**src/rtl/lcd_key_bus_scheduler_if.sv**
```systemverilog
// Signals exchanged between the bus scheduler, the LCD engine, the row buffer and the
// keyboard pins. The scheduler connects through the master modport.
interface lcd_key_bus_scheduler_if #(
  parameter int NCOLS = 9
);
  logic             lcd_busy;
  logic             lcd_run;
  logic             bus_oe;
  logic [NCOLS-1:0] key_col_n;
  logic [7:0]       key_row_n;
  logic             event_strobe;
  logic [3:0]       event_col;
  logic [7:0]       event_rows;
  logic             drain_timeout;

  modport master (
    input  lcd_busy, key_row_n,
    output lcd_run, bus_oe, key_col_n, event_strobe, event_col, event_rows, drain_timeout
  );

  modport slave (
    output lcd_busy, key_row_n,
    input  lcd_run, bus_oe, key_col_n, event_strobe, event_col, event_rows, drain_timeout
  );
endinterface

```
**src/rtl/lcd_key_bus_scheduler.sv**
```systemverilog
// Time-shares the 8-bit data bus between LCD refresh and keyboard scanning: pause LCD,
// drain, turn the bus around, strobe one column, debounce its rows, hand the bus back.
module lcd_key_bus_scheduler #(
  parameter int NCOLS         = 9,
  parameter int SCAN_PERIOD   = 48000,
  parameter int SETTLE        = 500,
  parameter int GUARD         = 4,
  parameter int DRAIN_TIMEOUT = 4096
) (
  input logic                     clk,
  input logic                     reset_n,
  lcd_key_bus_scheduler_if.master bus
);
  localparam int MAX_A = (SCAN_PERIOD > SETTLE) ? SCAN_PERIOD : SETTLE;
  localparam int MAX_B = (GUARD > DRAIN_TIMEOUT) ? GUARD : DRAIN_TIMEOUT;
  localparam int MAX_P = (MAX_A > MAX_B) ? MAX_A : MAX_B;
  localparam int CNT_W = $clog2(MAX_P + 1);

  localparam logic [CNT_W-1:0] RUN_LAST    = CNT_W'(SCAN_PERIOD - 1);
  localparam logic [CNT_W-1:0] DRAIN_LAST  = CNT_W'(DRAIN_TIMEOUT - 1);
  localparam logic [CNT_W-1:0] GUARD_LAST  = CNT_W'(GUARD - 1);
  localparam logic [CNT_W-1:0] SETTLE_LAST = CNT_W'(SETTLE - 1);
  localparam logic [CNT_W-1:0] CNT_ONE     = CNT_W'(1);
  localparam logic [3:0]       COL_LAST    = 4'(NCOLS - 1);
  localparam logic [NCOLS-1:0] COL_ONE     = NCOLS'(1);

  typedef enum logic [2:0] {RUN, DRAIN, TURN, DRIVE, SAMPLE, RESTORE} state_t;

  state_t           state_reg, state_next;
  logic [CNT_W-1:0] cnt_reg, cnt_next;
  logic [3:0]       col_reg, col_next;
  logic             lcd_run_reg, lcd_run_next;
  logic             bus_oe_reg, bus_oe_next;
  logic [NCOLS-1:0] key_col_n_reg, key_col_n_next;
  logic             event_strobe_reg, event_strobe_next;
  logic [3:0]       event_col_reg, event_col_next;
  logic [7:0]       event_rows_reg, event_rows_next;
  logic             drain_timeout_reg, drain_timeout_next;

  logic [7:0] raw;
  logic [7:0] deb_all  [NCOLS];
  logic [7:0] prev_all [NCOLS];
  logic       sample_en;
  logic       deb_update;

  assign raw        = ~bus.key_row_n;
  assign sample_en  = (state_reg == SAMPLE);
  // A new state is accepted only when two consecutive scans of the column agree.
  assign deb_update = (raw == prev_all[col_reg]) && (raw != deb_all[col_reg]);

  genvar gi;
  generate
    for (gi = 0; gi < NCOLS; gi++) begin : g_col
      logic [7:0] deb_reg;
      logic [7:0] prev_reg;

      always_ff @(posedge clk or negedge reset_n) begin
        if (!reset_n) begin
          deb_reg  <= '0;
          prev_reg <= '0;
        end else if (sample_en && (col_reg == 4'(gi))) begin
          prev_reg <= raw;
          if (deb_update) begin
            deb_reg <= raw;
          end
        end
      end

      assign deb_all[gi]  = deb_reg;
      assign prev_all[gi] = prev_reg;
    end
  endgenerate

  always_ff @(posedge clk or negedge reset_n) begin
    if (!reset_n) begin
      state_reg         <= RUN;
      cnt_reg           <= '0;
      col_reg           <= '0;
      lcd_run_reg       <= 1'b1;
      bus_oe_reg        <= 1'b1;
      key_col_n_reg     <= '1;
      event_strobe_reg  <= 1'b0;
      event_col_reg     <= '0;
      event_rows_reg    <= '0;
      drain_timeout_reg <= 1'b0;
    end else begin
      state_reg         <= state_next;
      cnt_reg           <= cnt_next;
      col_reg           <= col_next;
      lcd_run_reg       <= lcd_run_next;
      bus_oe_reg        <= bus_oe_next;
      key_col_n_reg     <= key_col_n_next;
      event_strobe_reg  <= event_strobe_next;
      event_col_reg     <= event_col_next;
      event_rows_reg    <= event_rows_next;
      drain_timeout_reg <= drain_timeout_next;
    end
  end

  always_comb begin
    state_next         = state_reg;
    cnt_next           = cnt_reg;
    col_next           = col_reg;
    lcd_run_next       = lcd_run_reg;
    bus_oe_next        = bus_oe_reg;
    key_col_n_next     = key_col_n_reg;
    event_strobe_next  = 1'b0;
    event_col_next     = event_col_reg;
    event_rows_next    = event_rows_reg;
    drain_timeout_next = 1'b0;

    case (state_reg)
      RUN: begin
        if (cnt_reg == RUN_LAST) begin
          cnt_next     = '0;
          lcd_run_next = 1'b0;
          state_next   = DRAIN;
        end else begin
          cnt_next = cnt_reg + CNT_ONE;
        end
      end
      DRAIN: begin
        // The bus is released only once the LCD is seen idle while paused.
        if (!bus.lcd_busy) begin
          cnt_next    = '0;
          bus_oe_next = 1'b0;
          state_next  = TURN;
        end else if (cnt_reg == DRAIN_LAST) begin
          cnt_next           = '0;
          drain_timeout_next = 1'b1;
          lcd_run_next       = 1'b1;
          state_next         = RUN;
        end else begin
          cnt_next = cnt_reg + CNT_ONE;
        end
      end
      TURN: begin
        if (cnt_reg == GUARD_LAST) begin
          cnt_next       = '0;
          key_col_n_next = ~(COL_ONE << col_reg);
          state_next     = DRIVE;
        end else begin
          cnt_next = cnt_reg + CNT_ONE;
        end
      end
      DRIVE: begin
        if (cnt_reg == SETTLE_LAST) begin
          cnt_next   = '0;
          state_next = SAMPLE;
        end else begin
          cnt_next = cnt_reg + CNT_ONE;
        end
      end
      SAMPLE: begin
        if (deb_update) begin
          event_strobe_next = 1'b1;
          event_col_next    = col_reg;
          event_rows_next   = raw;
        end
        key_col_n_next = '1;
        state_next     = RESTORE;
      end
      RESTORE: begin
        if (cnt_reg == GUARD_LAST) begin
          cnt_next     = '0;
          bus_oe_next  = 1'b1;
          lcd_run_next = 1'b1;
          col_next     = (col_reg == COL_LAST) ? 4'd0 : col_reg + 4'd1;
          state_next   = RUN;
        end else begin
          cnt_next = cnt_reg + CNT_ONE;
        end
      end
      default: state_next = RUN;
    endcase
  end

  assign bus.lcd_run       = lcd_run_reg;
  assign bus.bus_oe        = bus_oe_reg;
  assign bus.key_col_n     = key_col_n_reg;
  assign bus.event_strobe  = event_strobe_reg;
  assign bus.event_col     = event_col_reg;
  assign bus.event_rows    = event_rows_reg;
  assign bus.drain_timeout = drain_timeout_reg;
endmodule

```
**src/flat_wrapper.sv**
```systemverilog
// flat-port wrapper written by rule: the top's interface ports become plain ports
module lcd_key_bus_scheduler_flat 
#(
  parameter int NCOLS         = 9,
  parameter int SCAN_PERIOD   = 48000,
  parameter int SETTLE        = 500,
  parameter int GUARD         = 4,
  parameter int DRAIN_TIMEOUT = 4096
)
  (clk, reset_n, bus_lcd_busy, bus_key_row_n, bus_lcd_run, bus_bus_oe, bus_key_col_n, bus_event_strobe, bus_event_col, bus_event_rows, bus_drain_timeout);
  lcd_key_bus_scheduler_if #(.NCOLS(NCOLS)) bus_i ();
  input logic clk;
  input logic reset_n;
  input wire logic [$bits(bus_i.lcd_busy)-1:0] bus_lcd_busy;
  input wire logic [$bits(bus_i.key_row_n)-1:0] bus_key_row_n;
  output wire logic [$bits(bus_i.lcd_run)-1:0] bus_lcd_run;
  output wire logic [$bits(bus_i.bus_oe)-1:0] bus_bus_oe;
  output wire logic [$bits(bus_i.key_col_n)-1:0] bus_key_col_n;
  output wire logic [$bits(bus_i.event_strobe)-1:0] bus_event_strobe;
  output wire logic [$bits(bus_i.event_col)-1:0] bus_event_col;
  output wire logic [$bits(bus_i.event_rows)-1:0] bus_event_rows;
  output wire logic [$bits(bus_i.drain_timeout)-1:0] bus_drain_timeout;
  assign bus_i.lcd_busy = bus_lcd_busy;
  assign bus_i.key_row_n = bus_key_row_n;
  assign bus_lcd_run = bus_i.lcd_run;
  assign bus_bus_oe = bus_i.bus_oe;
  assign bus_key_col_n = bus_i.key_col_n;
  assign bus_event_strobe = bus_i.event_strobe;
  assign bus_event_col = bus_i.event_col;
  assign bus_event_rows = bus_i.event_rows;
  assign bus_drain_timeout = bus_i.drain_timeout;
  lcd_key_bus_scheduler #(.NCOLS(NCOLS), .SCAN_PERIOD(SCAN_PERIOD), .SETTLE(SETTLE), .GUARD(GUARD), .DRAIN_TIMEOUT(DRAIN_TIMEOUT)) u_core (.clk(clk), .reset_n(reset_n), .bus(bus_i));
endmodule
```
**config.mk**
```make
export PLATFORM = asap7
export DESIGN_NAME = lcd_key_bus_scheduler_flat
export DESIGN_NICKNAME = d
export VERILOG_FILES = /design/src/rtl/lcd_key_bus_scheduler_if.sv /design/src/rtl/lcd_key_bus_scheduler.sv /design/src/flat_wrapper.sv
export SDC_FILE = /design/constraint.sdc
export NUM_CORES = 1
export LEC_CHECK = 0
export BUFFER_PORTS_ARGS = -buffer_cell BUFx2_ASAP7_75t_R
export CAP_MARGIN = 30
export CORE_ASPECT_RATIO = 0.8
export CORE_MARGIN = 1
export CORE_UTILIZATION = 29
export CORNER = TC
export CTS_CLUSTER_SIZE = 16
export DETAILED_ROUTE_END_ITERATION = 16
export GPL_ROUTABILITY_DRIVEN = 0
export PLACE_DENSITY_LB_ADDON = 0.3
export SETUP_SLACK_MARGIN = 15.0
export SLEW_MARGIN = 5
export SYNTH_ARGS = -nofsm -noshare
export SYNTH_HDL_FRONTEND = slang
export SYNTH_SLANG_ARGS = --single-unit
```
**constraint.sdc**
```tcl
# times in ps, capacitances in fF
create_clock -name clk -period 490 [get_ports clk]
set_input_delay 0 -clock clk [delete_from_list [all_inputs] [get_ports clk]]
set_output_delay 0 -clock clk [all_outputs]
set_load 5 [all_outputs]
```
==> results of run 1 <==
## Yosys cell counts, drive strengths merged, types with 3 or more instances
master     count  area, sq um
AO221          5        0.729
NOR3           3        0.481
OAI21         13         1.52
AND4          16         1.63
AOI21         81         9.45
AND2          42         3.73
OR3           60         5.25
OR5            6        0.700
AND3          25         2.19
AO33           3        0.437
OR4           12         1.22
INV          101         4.42
OA211         37         4.32
AO21          49         4.29
BUF           82         6.33
AO211          3        0.700
XNOR2         10         1.60
AO31           3        0.700
NAND2        144         12.6
DFFASRHQN    192         72.8
NOR2          37         3.65
OR2           13         1.14
AO32           3        0.350
OA21         154         15.7
XOR2           7         1.12
## worst min path at each step
| stage | from | endpoint | slack, ps | cells past startpoint |
|---|---|---|---|---|
| final | bus_key_row_n[1] | u_core.g_col[8].deb_reg[1] | -1 | 4 |
| after detailed placement | reset_n | u_core.g_col[0].prev_reg[2] | 16 | 1 |
| after floorplan | reset_n | u_core.bus.bus_oe | -27 | 0 |
| after CTS | bus_key_row_n[0] | u_core.g_col[8].prev_reg[0] | 3 | 5 |
| after global routing | bus_key_row_n[1] | u_core.g_col[8].deb_reg[1] | 0.3 | 4 |
| after global placement | reset_n | u_core.g_col[2].prev_reg[3] | 17 | 1 |
## critical path: stages (launching register included)
cell and delay [ps]:
DFFASRHQNx1 62, BUFx3 28, BUFx6f 23, INVx4 9, BUFx6f 17, BUFx4f 23, AO21x1 26, OA222x2 40
AOI21x1 11, OR4x1 44, AO211x2 29, AO211x2 32, BUFx6f 25, NOR2x1 45, OA21x2 39
## kinds of logic (layout without fill, tap and decap cells)
| family | Yosys count | count (layout) | share of synthesized area [%] |
|---|---|---|---|
| xor+xnor | 17 | 17 | 1.72 |
| flops | 192 | 192 | 46.0 |
| compound gates | 356 | 356 | 24.7 |
| simple gates | 361 | 361 | 20.8 |
| other cells | 1 | 192 | 0.0276 |
| buf+inv | 183 | 279 | 6.79 |
## cells in the final DEF, fill, tap and decap left out, drive strengths merged, types with 2 or more instances in the layout
cell / instances
AO211: 3
NOR3: 3
AND4: 16
NOR2: 37
NAND2: 144
AO33: 3
AO21: 49
AO32: 3
XNOR2: 10
AO221: 5
OR3: 60
TIEHI: 192
OAI21: 13
AO31: 3
OA21: 154
DFFASRHQN: 192
OA211: 37
BUF: 170
INV: 108
OR2: 13
AND3: 25
AND2: 42
OR4: 12
AND5: 2
XOR2: 7
OA222: 2
AOI21: 81
OR5: 6
## area by class of cell
| type | count | share of cell area, % |
|---|---|---|
| multi-input cells | 734 | 40.0 |
| clock inverters | 8 | 0.573 |
| well taps | 193 | 2.99 |
| clock buffers | 22 | 3.27 |
| flip-flops and latches | 192 | 38.6 |
| inverters | 101 | 2.38 |
| repair buffers | 148 | 7.69 |
| tie cells | 192 | 4.46 |
## layer usage
metal,track usage [%],routed length [um]
M2,20.7,1760
M4,1.88,462
M5,1.40,54
M7,0,0
M6,0,2
M3,13.0,1740
## power by group
| group | internal (mW) | switching (mW) |
|---|---|---|
| clock | 0.276 | 0.200 |
| combinational | 0.0127 | 0.0377 |
| sequential | 0.316 | 0.000782 |
## per-stage QoR
| step | TNS (ps) | hold WS [ps] | cell area [sq um] |
|---|---|---|---|
| floorplan | 0 | -26.7 | 167 |
| global placement | -10.9 | 17.1 | 174 |
| global route | 0 | 0.267 | 188 |
| finish | 0 | -1.48 | 188 |
| CTS | 0 | 2.99 | 187 |
| detailed placement | -55.8 | 16.3 | 174 |
## repair_timing
item | in CTS | in global routing
pin swaps | 3 | 19
endpoints found under the hold margin | 156 | 0
endpoints found under the setup margin | 76 | 66
setup buffers | 22 | 3
gates cloned | 3 | 2
hold buffers | 34 | 0
==> impl_metrics.env, run 1 <==
export IMPL_avgSynthCellArea_sq_um=0.143
export IMPL_core_region_area_sq_um=542
export IMPL_finalCoreUtilization_pct=34.7
export IMPL_post_drt_wl_per_cell_um=2.53
export IMPL_regArea_sq_um=72.8
export IMPL_finalCritPeriodShare_pct=97.3
export IMPL_routed_wl_mm=4.02
export IMPL_ys_seq_area_share_pct=46.0
export IMPL_drtIter0Drc=242
export IMPL_worstPathArrival_ps=538
export IMPL_clk_latency_ps=89
export IMPL_timing_final_ws_setup_ps=13.5
export IMPL_p_leak_nw=174
export IMPL_r2r_start="u_core.col_reg[1]"
export IMPL_end_kind="flip-flop"
export IMPL_port_buffer_count=35
export IMPL_powerDensity_nw_per_um2=4480
export IMPL_r2r_end="u_core.g_col[0].deb_reg[5]"
export IMPL_ant_nets=0
export IMPL_async_reset_ff_share_pct=100
export IMPL_synth_main_ff_cell="DFFASRHQNx1"
export IMPL_syn_to_final_growth_pct=18.9
export IMPL_fin_nets=1397
export IMPL_row_count=77
export IMPL_layout_drive_gt1_share_pct=33.4
export IMPL_clock_skew_ps=15.0
export IMPL_htree_levels=4
export IMPL_maxSlewHeadroom_pct=15.0
export IMPL_tightest_slew_ps=272
export IMPL_die_x_um=28.1
export IMPL_grt_pass1_wl_mm=5.96
export IMPL_fmax_mhz=2100
export IMPL_hold_worst_slack_ps=-1.48
export IMPL_diodes=0
export IMPL_hold_viol_final=1
export IMPL_track_usage_pct=7.49
export IMPL_nFillCells=2608
export IMPL_drt_pre_antenna_iters=3
export IMPL_place_inst=1497
export IMPL_grt_setup_unrepaired="true"
export IMPL_reg2reg_setup_slack_ps=13
export IMPL_vias_per_cell=7.39
export IMPL_die_area_sq_um=644
export IMPL_crit_type="reg -> reg"
export IMPL_period_needed_ps=477
export IMPL_instances_no_fill=1590
export IMPL_worstSetupEndpoint="u_core.g_col[0].deb_reg[5]"
export IMPL_violations="hold timing"
export IMPL_cts_made_buffers=17
export IMPL_cp_start_kind="flip-flop"
export IMPL_synth_cells=1110
export IMPL_hold_class="in -> reg"
export IMPL_setup_worst_path_start="u_core.col_reg[1]"
export IMPL_finalSetupViolCount=0
export IMPL_syn_area_sq_um=158
export IMPL_die_y_um=22.9
export IMPL_root_buffer="BUFx8"
export IMPL_ios=36
export IMPL_grt_pass1_vias=9798
export IMPL_tritoncts="built"
export IMPL_crit_path_max_fanout=8
export IMPL_power_total_uw=843
export IMPL_grt_max_degree=85
export IMPL_dp_slack_ps=-3.95
export IMPL_status="finished, violations left"
export IMPL_initial_core_util_pct=29.2
export IMPL_maxSlewViolCount=0
export IMPL_overflow=0
export IMPL_clk_pin_slew_worst_paths_ps=17
export IMPL_vias=11753
export IMPL_worstPathRequired_ps=551
export IMPL_max_cap_violations=0
export IMPL_vdd_ir_drop_max_mv=2.70
export IMPL_synth_warnings=1
export IMPL_reg2reg_depth=14
export IMPL_synth_distinct_cells=37
export IMPL_drc=0
export IMPL_dp_hpwl_mm=2.71
export IMPL_synth_seq_cells=192
export IMPL_cts_sinks=192
export IMPL_multiInputGateArea_sq_um=75.3
export IMPL_clockBufferDepth=2
(Power assumes the default switching activity.)
==> inputs of run 2 (changes only) <==
clock period = 390 ps   (was 490 ps; I/O delays follow)
==> run 2 against run 1 <==
Effect of this change:
- the flow finishes with violations (setup timing)
- worst hold slack improved by 8.5 ps
- clock skew shrank 7.0 ps
- clock power up 25%
- via count increased by 3.2%
- final cell count is 5.0% higher
- cell area rose by 4.7%
- register-to-register slack got worse by 92 ps
==> impl_metrics.env, run 2 (synthesized netlist as in run 1, its figures left out) <==
export IMPL_reg2reg_setup_slack_ps=-78
export IMPL_max_cap_violations=0
export IMPL_vias=12134
export IMPL_grt_pass1_vias=10372
export IMPL_power_total_mw=1.06
export IMPL_post_drt_wl_per_cell_um=2.48
export IMPL_layout_drive_gt1_share_pct=37.8
export IMPL_hold_worst_slack_ps=7.05
export IMPL_dp_hpwl_mm=2.82
export IMPL_place_inst=1561
export IMPL_crit_type="reg -> reg"
export IMPL_maxSlewHeadroom_pct=41.9
export IMPL_port_buffer_count=35
export IMPL_powerDensity_nw_per_um2=5370
export IMPL_cts_made_buffers=17
export IMPL_syn_to_final_growth_pct=24.5
export IMPL_htree_levels=4
export IMPL_reg2reg_depth=13
export IMPL_final_cell_mix="DFFASRHQNx1, TIEHIx1, OA21x2, NAND2x1, BUFx3"
export IMPL_initial_core_util_pct=29.2
export IMPL_die_y_um=22.9
export IMPL_finalCoreUtilization_pct=36.4
export IMPL_tightest_slew_ps=186
export IMPL_cp_start_kind="flip-flop"
export IMPL_status="finished, violations left"
export IMPL_die_x_um=28.1
export IMPL_nFillCells=2682
export IMPL_track_usage_pct=7.79
export IMPL_timing_final_ws_setup_ps=-78.4
export IMPL_path_cells="BUFx6f -> BUFx12f -> BUFx12f -> NOR2x2 -> AO21x1 -> AO32x1 -> OA21x2 -> OR5x1 -> AO211x2 -> AO211x2 -> BUFx12f -> NOR2x2 -> OA21x2"
export IMPL_ios=36
export IMPL_clk_latency_ps=85
export IMPL_ant_nets=0
export IMPL_regArea_sq_um=72.8
export IMPL_slowest_stage="DFFASRHQNx1"
export IMPL_routed_wl_mm=4.14
export IMPL_diodes=0
export IMPL_worstPathArrival_ps=530
export IMPL_violations="setup timing"
export IMPL_drtIter0Drc=271
export IMPL_maxSlewViolCount=0
export IMPL_vias_per_cell=7.27
export IMPL_core_region_area_sq_um=542
export IMPL_overflow=0
export IMPL_hold_class="in -> async"
export IMPL_cts_sinks=192
export IMPL_clock_skew_ps=7.97
export IMPL_grt_setup_unrepaired="true"
export IMPL_root_buffer="BUFx8"
export IMPL_end_kind="flip-flop"
export IMPL_grt_pass1_wl_mm=6.18
export IMPL_hold_viol_final=0
export IMPL_row_count=77
export IMPL_clk_pin_slew_worst_paths_ps=14
export IMPL_finalSetupViolCount=85
export IMPL_crit_top_cell="BUFx12f"
export IMPL_p_leak_nw=195
export IMPL_multiInputGateArea_sq_um=76.0
export IMPL_crit_path_max_fanout=12
export IMPL_clockBufferDepth=2
export IMPL_fmax_mhz=2140
export IMPL_dp_slack_ps=-93.8
export IMPL_r2r_end="u_core.g_col[1].deb_reg[2]"
export IMPL_grt_max_degree=55
export IMPL_finalCritPeriodShare_pct=120
export IMPL_r2r_start="u_core.col_reg[1]"
export IMPL_period_needed_ps=468
export IMPL_instances_no_fill=1670
export IMPL_fin_nets=1476
export IMPL_tritoncts="built"
export IMPL_cpPeakStageDelay_ps=59
export IMPL_worstPathRequired_ps=452
export IMPL_drc=0
export IMPL_drt_pre_antenna_iters=4
export IMPL_die_area_sq_um=644
export IMPL_vdd_ir_drop_max_mv=2.69
run 2: cell type report:
| type | count | area share (%) |
|---|---|---|
| well taps | 193 | 2.85 |
| clock inverters | 10 | 0.569 |
| tie cells | 192 | 4.26 |
| flip-flops and latches | 192 | 36.9 |
| clock buffers | 21 | 3.08 |
| inverters | 101 | 2.28 |
| multi-input cells | 735 | 38.5 |
| repair buffers | 226 | 11.5 |
run 2: timing repair:
action | 4_1_cts | 5_1_grt
pin swaps | 13 | 8
hold buffers | 37 | 0
setup buffers | 25 | 3
gates cloned | 10 | 4
endpoints found under the hold margin | 185 | 0
setup endpoints to repair | 85 | 86
run 2: how the worst max path moves through the flow:
stage	from	endpoint	cells after the start
final	u_core.col_reg[1]	u_core.g_col[1].deb_reg[2]	13
after global routing	u_core.col_reg[1]	u_core.g_col[7].deb_reg[5]	15
after CTS	u_core.col_reg[1]	u_core.g_col[7].deb_reg[4]	13
after detailed placement	u_core.col_reg[1]	u_core.g_col[1].deb_reg[3]	12
after global placement	u_core.col_reg[1]	u_core.g_col[1].deb_reg[3]	12
after floorplan	u_core.col_reg[1]	u_core.g_col[8].deb_reg[5]	11
run 2: per-layer routing:
layer  track usage, %  vias to the layer above  routed length [um]
M1                  -                     4281                   -
M2               20.4                     7053                1820
M3               13.9                      721                1860
M4               2.28                       77                 378
M5               1.96                        2                  81
M6                  0                        0                   0
M7                  0                        -                   0
run 2: metrics by stage:
step / instance area [sq um] / setup TNS (ps)
final: 197 / -5771
after global routing: 197 / -6661
after CTS: 195 / -5749
after detailed placement: 180 / -6632
after global placement: 180 / -6326
after floorplan: 167 / -2691
run 2: critical path, delay by kind of cell (launching register included):
kind                   cells  cell delay, ps
and+or+nand+nor            3              88
AOI/OAI and AO/OA          6             191
buffers and inverters      4              97
DFF                        1              59
run 2: power by group:
| part | total (mW) | switching, mW | internal (mW) |
|---|---|---|---|
| clock network | 0.594 | 0.252 | 0.341 |
| logic | 0.0664 | 0.0483 | 0.0180 |
| registers | 0.399 | 0.00107 | 0.397 |
| total | 1.06 | 0.302 | 0.757 |
==> inputs of run 3 (changes only) <==
SKIP_LAST_GASP = 1   (was not set)
==> run 3 against run 2 <==
Effect of this change:
- the run still ends with setup timing unresolved
- critical path depth is 1 higher
- clock power hardly changed
- flip-flop and latch count stayed put
- core utilization hardly changed
- die area stayed put
- sequential power hardly changed
- clock skew is 0.090 ps higher
- maximum frequency is 0.60% lower
- sequential share of layout area hardly changed
- cell area hardly changed
- via count is 0.41% lower
==> impl_metrics.env, run 3 (synthesized netlist as in run 1, its figures left out) <==
export IMPL_status="finished, violations left"
export IMPL_violations="setup timing"
export IMPL_worstPathRequired_ps=451
export IMPL_powerDensity_nw_per_um2=5370
export IMPL_maxSlewViolCount=0
export IMPL_dp_hpwl_mm=2.82
export IMPL_cts_sinks=192
export IMPL_nFillCells=2683
export IMPL_row_count=77
export IMPL_syn_to_final_growth_pct=24.5
export IMPL_grt_setup_unrepaired="true"
export IMPL_hold_class="in -> async"
export IMPL_grt_max_degree=55
export IMPL_clock_skew_ps=8.06
export IMPL_htree_levels=4
export IMPL_grt_pass1_wl_mm=6.17
export IMPL_wl_m2_mm=1.82
export IMPL_diodes=0
export IMPL_fin_nets=1476
export IMPL_clk_latency_ps=84
export IMPL_vdd_ir_drop_max_mv=2.69
export IMPL_tritoncts="built"
export IMPL_ios=36
export IMPL_fmax_mhz=2120
export IMPL_die_y_um=22.9
export IMPL_core_region_area_sq_um=542
export IMPL_timing_final_ws_setup_ps=-81.2
export IMPL_grt_pass1_vias=10373
export IMPL_post_drt_wl_per_cell_um=2.48
export IMPL_path_delay_family="compound AO/OA/AOI/OAI gates"
export IMPL_maxSlewHeadroom_pct=44.3
export IMPL_dr_wl_m4_um=385
export IMPL_max_cap_violations=0
export IMPL_vias=12084
export IMPL_period_needed_ps=471
export IMPL_initial_core_util_pct=29.2
export IMPL_finalCoreUtilization_pct=36.4
export IMPL_cts_made_buffers=17
export IMPL_path_cells="BUFx6f -> BUFx12f -> BUFx3 -> NAND2x1 -> OA211x2 -> OR3x1 -> AO31x2 -> XOR2x2 -> AND5x2 -> AO211x2 -> BUFx6f -> BUFx4 -> OR3x1 -> OA21x2"
export IMPL_crit_path_max_fanout=7
export IMPL_p_leak_nw=195
export IMPL_end_kind="flip-flop"
export IMPL_track_usage_pct=7.79
export IMPL_clockBufferDepth=2
export IMPL_ant_nets=0
export IMPL_die_x_um=28.1
export IMPL_routed_wl_mm=4.14
export IMPL_dp_slack_ps=-93.8
export IMPL_worstPathArrival_ps=532
export IMPL_hold_viol_final=0
export IMPL_tns_ps=-5871
export IMPL_final_cell_mix="DFFASRHQNx1, TIEHIx1, OA21x2, NAND2x1, BUFx3"
export IMPL_crit_buf_inv=5
export IMPL_finalSetupViolCount=85
export IMPL_cp_start_kind="flip-flop"
export IMPL_vias_per_cell=7.24
export IMPL_hold_worst_slack_ps=7.60
export IMPL_crit_type="reg -> reg"
export IMPL_die_area_sq_um=644
export IMPL_layout_drive_gt1_share_pct=37.8
export IMPL_drt_pre_antenna_iters=4
export IMPL_drc=0
export IMPL_finalCritPeriodShare_pct=121
export IMPL_slowest_stage="DFFASRHQNx1"
export IMPL_port_buffer_count=35
export IMPL_root_buffer="BUFx8"
export IMPL_m3_length_mm=1.86
export IMPL_cpPeakStageDelay_ps=59
export IMPL_tightest_slew_ps=178
export IMPL_overflow=0
export IMPL_clk_pin_slew_worst_paths_ps=14
export IMPL_drtIter0Drc=281
## run 3: changes by cell type in the layout (fill, tap and decap cells not counted)
cell,delta
BUFx4,+1
BUFx4f,-1
## run 3: repair_timing
action	4_1_cts	5_1_grt
endpoints found under the setup margin	85	86
cloned	10	4
hold endpoints to repair	185	0
pin swaps	11	8
hold buffers	37	0
setup buffers	25	3
## run 3: power by group
part           switching (mW)  total [mW]  leakage, nW  internal (mW)
logic                  0.0483      0.0665          152         0.0180
clock network           0.252       0.594         10.6          0.341
registers             0.00107       0.399         32.5          0.397
## run 3: path summary, 6_finish.rpt
kind / start / endpoint / slack [ps] / depth (start not counted)
min in group clk: bus_key_row_n[5] / u_core.g_col[7].deb_reg[5] / 8 / 5
min reg2reg: u_core.g_col[8].prev_reg[0] / u_core.g_col[8].prev_reg[0] / 58 / 1
max: u_core.col_reg[1] / u_core.g_col[3].deb_reg[7] / -81 / 14
min: reset_n / u_core.bus.event_rows[6] / 8 / 6
max in group asynchronous: reset_n / u_core.bus.bus_oe / 257 / 6
max reg2reg: u_core.col_reg[1] / u_core.g_col[3].deb_reg[7] / -81 / 14
## run 3: layer usage
metal	part of all wire (%)	global-route usage [%]	vias up
M1	-	-	4281
M2	44	20.3	7025
M3	45	13.9	706
M4	9.3	2.27	72
M5	2.0	1.96	0
M6	0	0	0
M7	0	0	-
## run 3: per-stage QoR
stage / area [sq um] / power [mW] / std cells
2_1_floorplan: 167 / 0.442 / 1301
3_3_place_gp: 180 / 0.466 / 1561
3_5_place_dp: 180 / 0.466 / 1561
4_1_cts: 195 / 1.07 / 1664
5_1_grt: 197 / 1.09 / 1670
6_report: 197 / 1.06 / 1670
## run 3: final cells by class
class                           count  area, sq um  area share, %
Sequential cell                   192         72.8           36.9
Inverter                          101         4.49           2.28
Multi-Input combinational cell    735         76.0           38.5
Timing Repair Buffer              226         22.7           11.5
Clock buffer                       21         6.07           3.08
Tie cell                          192         8.40           4.26
Tap cell                          193         5.63           2.85
Clock inverter                     10         1.12          0.569
## run 3: worst min-delay path: stages
cell and delay (ps):
BUFx2 13, BUFx2 16, BUFx2 16, BUFx5 18, BUFx2 27, BUFx6f 30
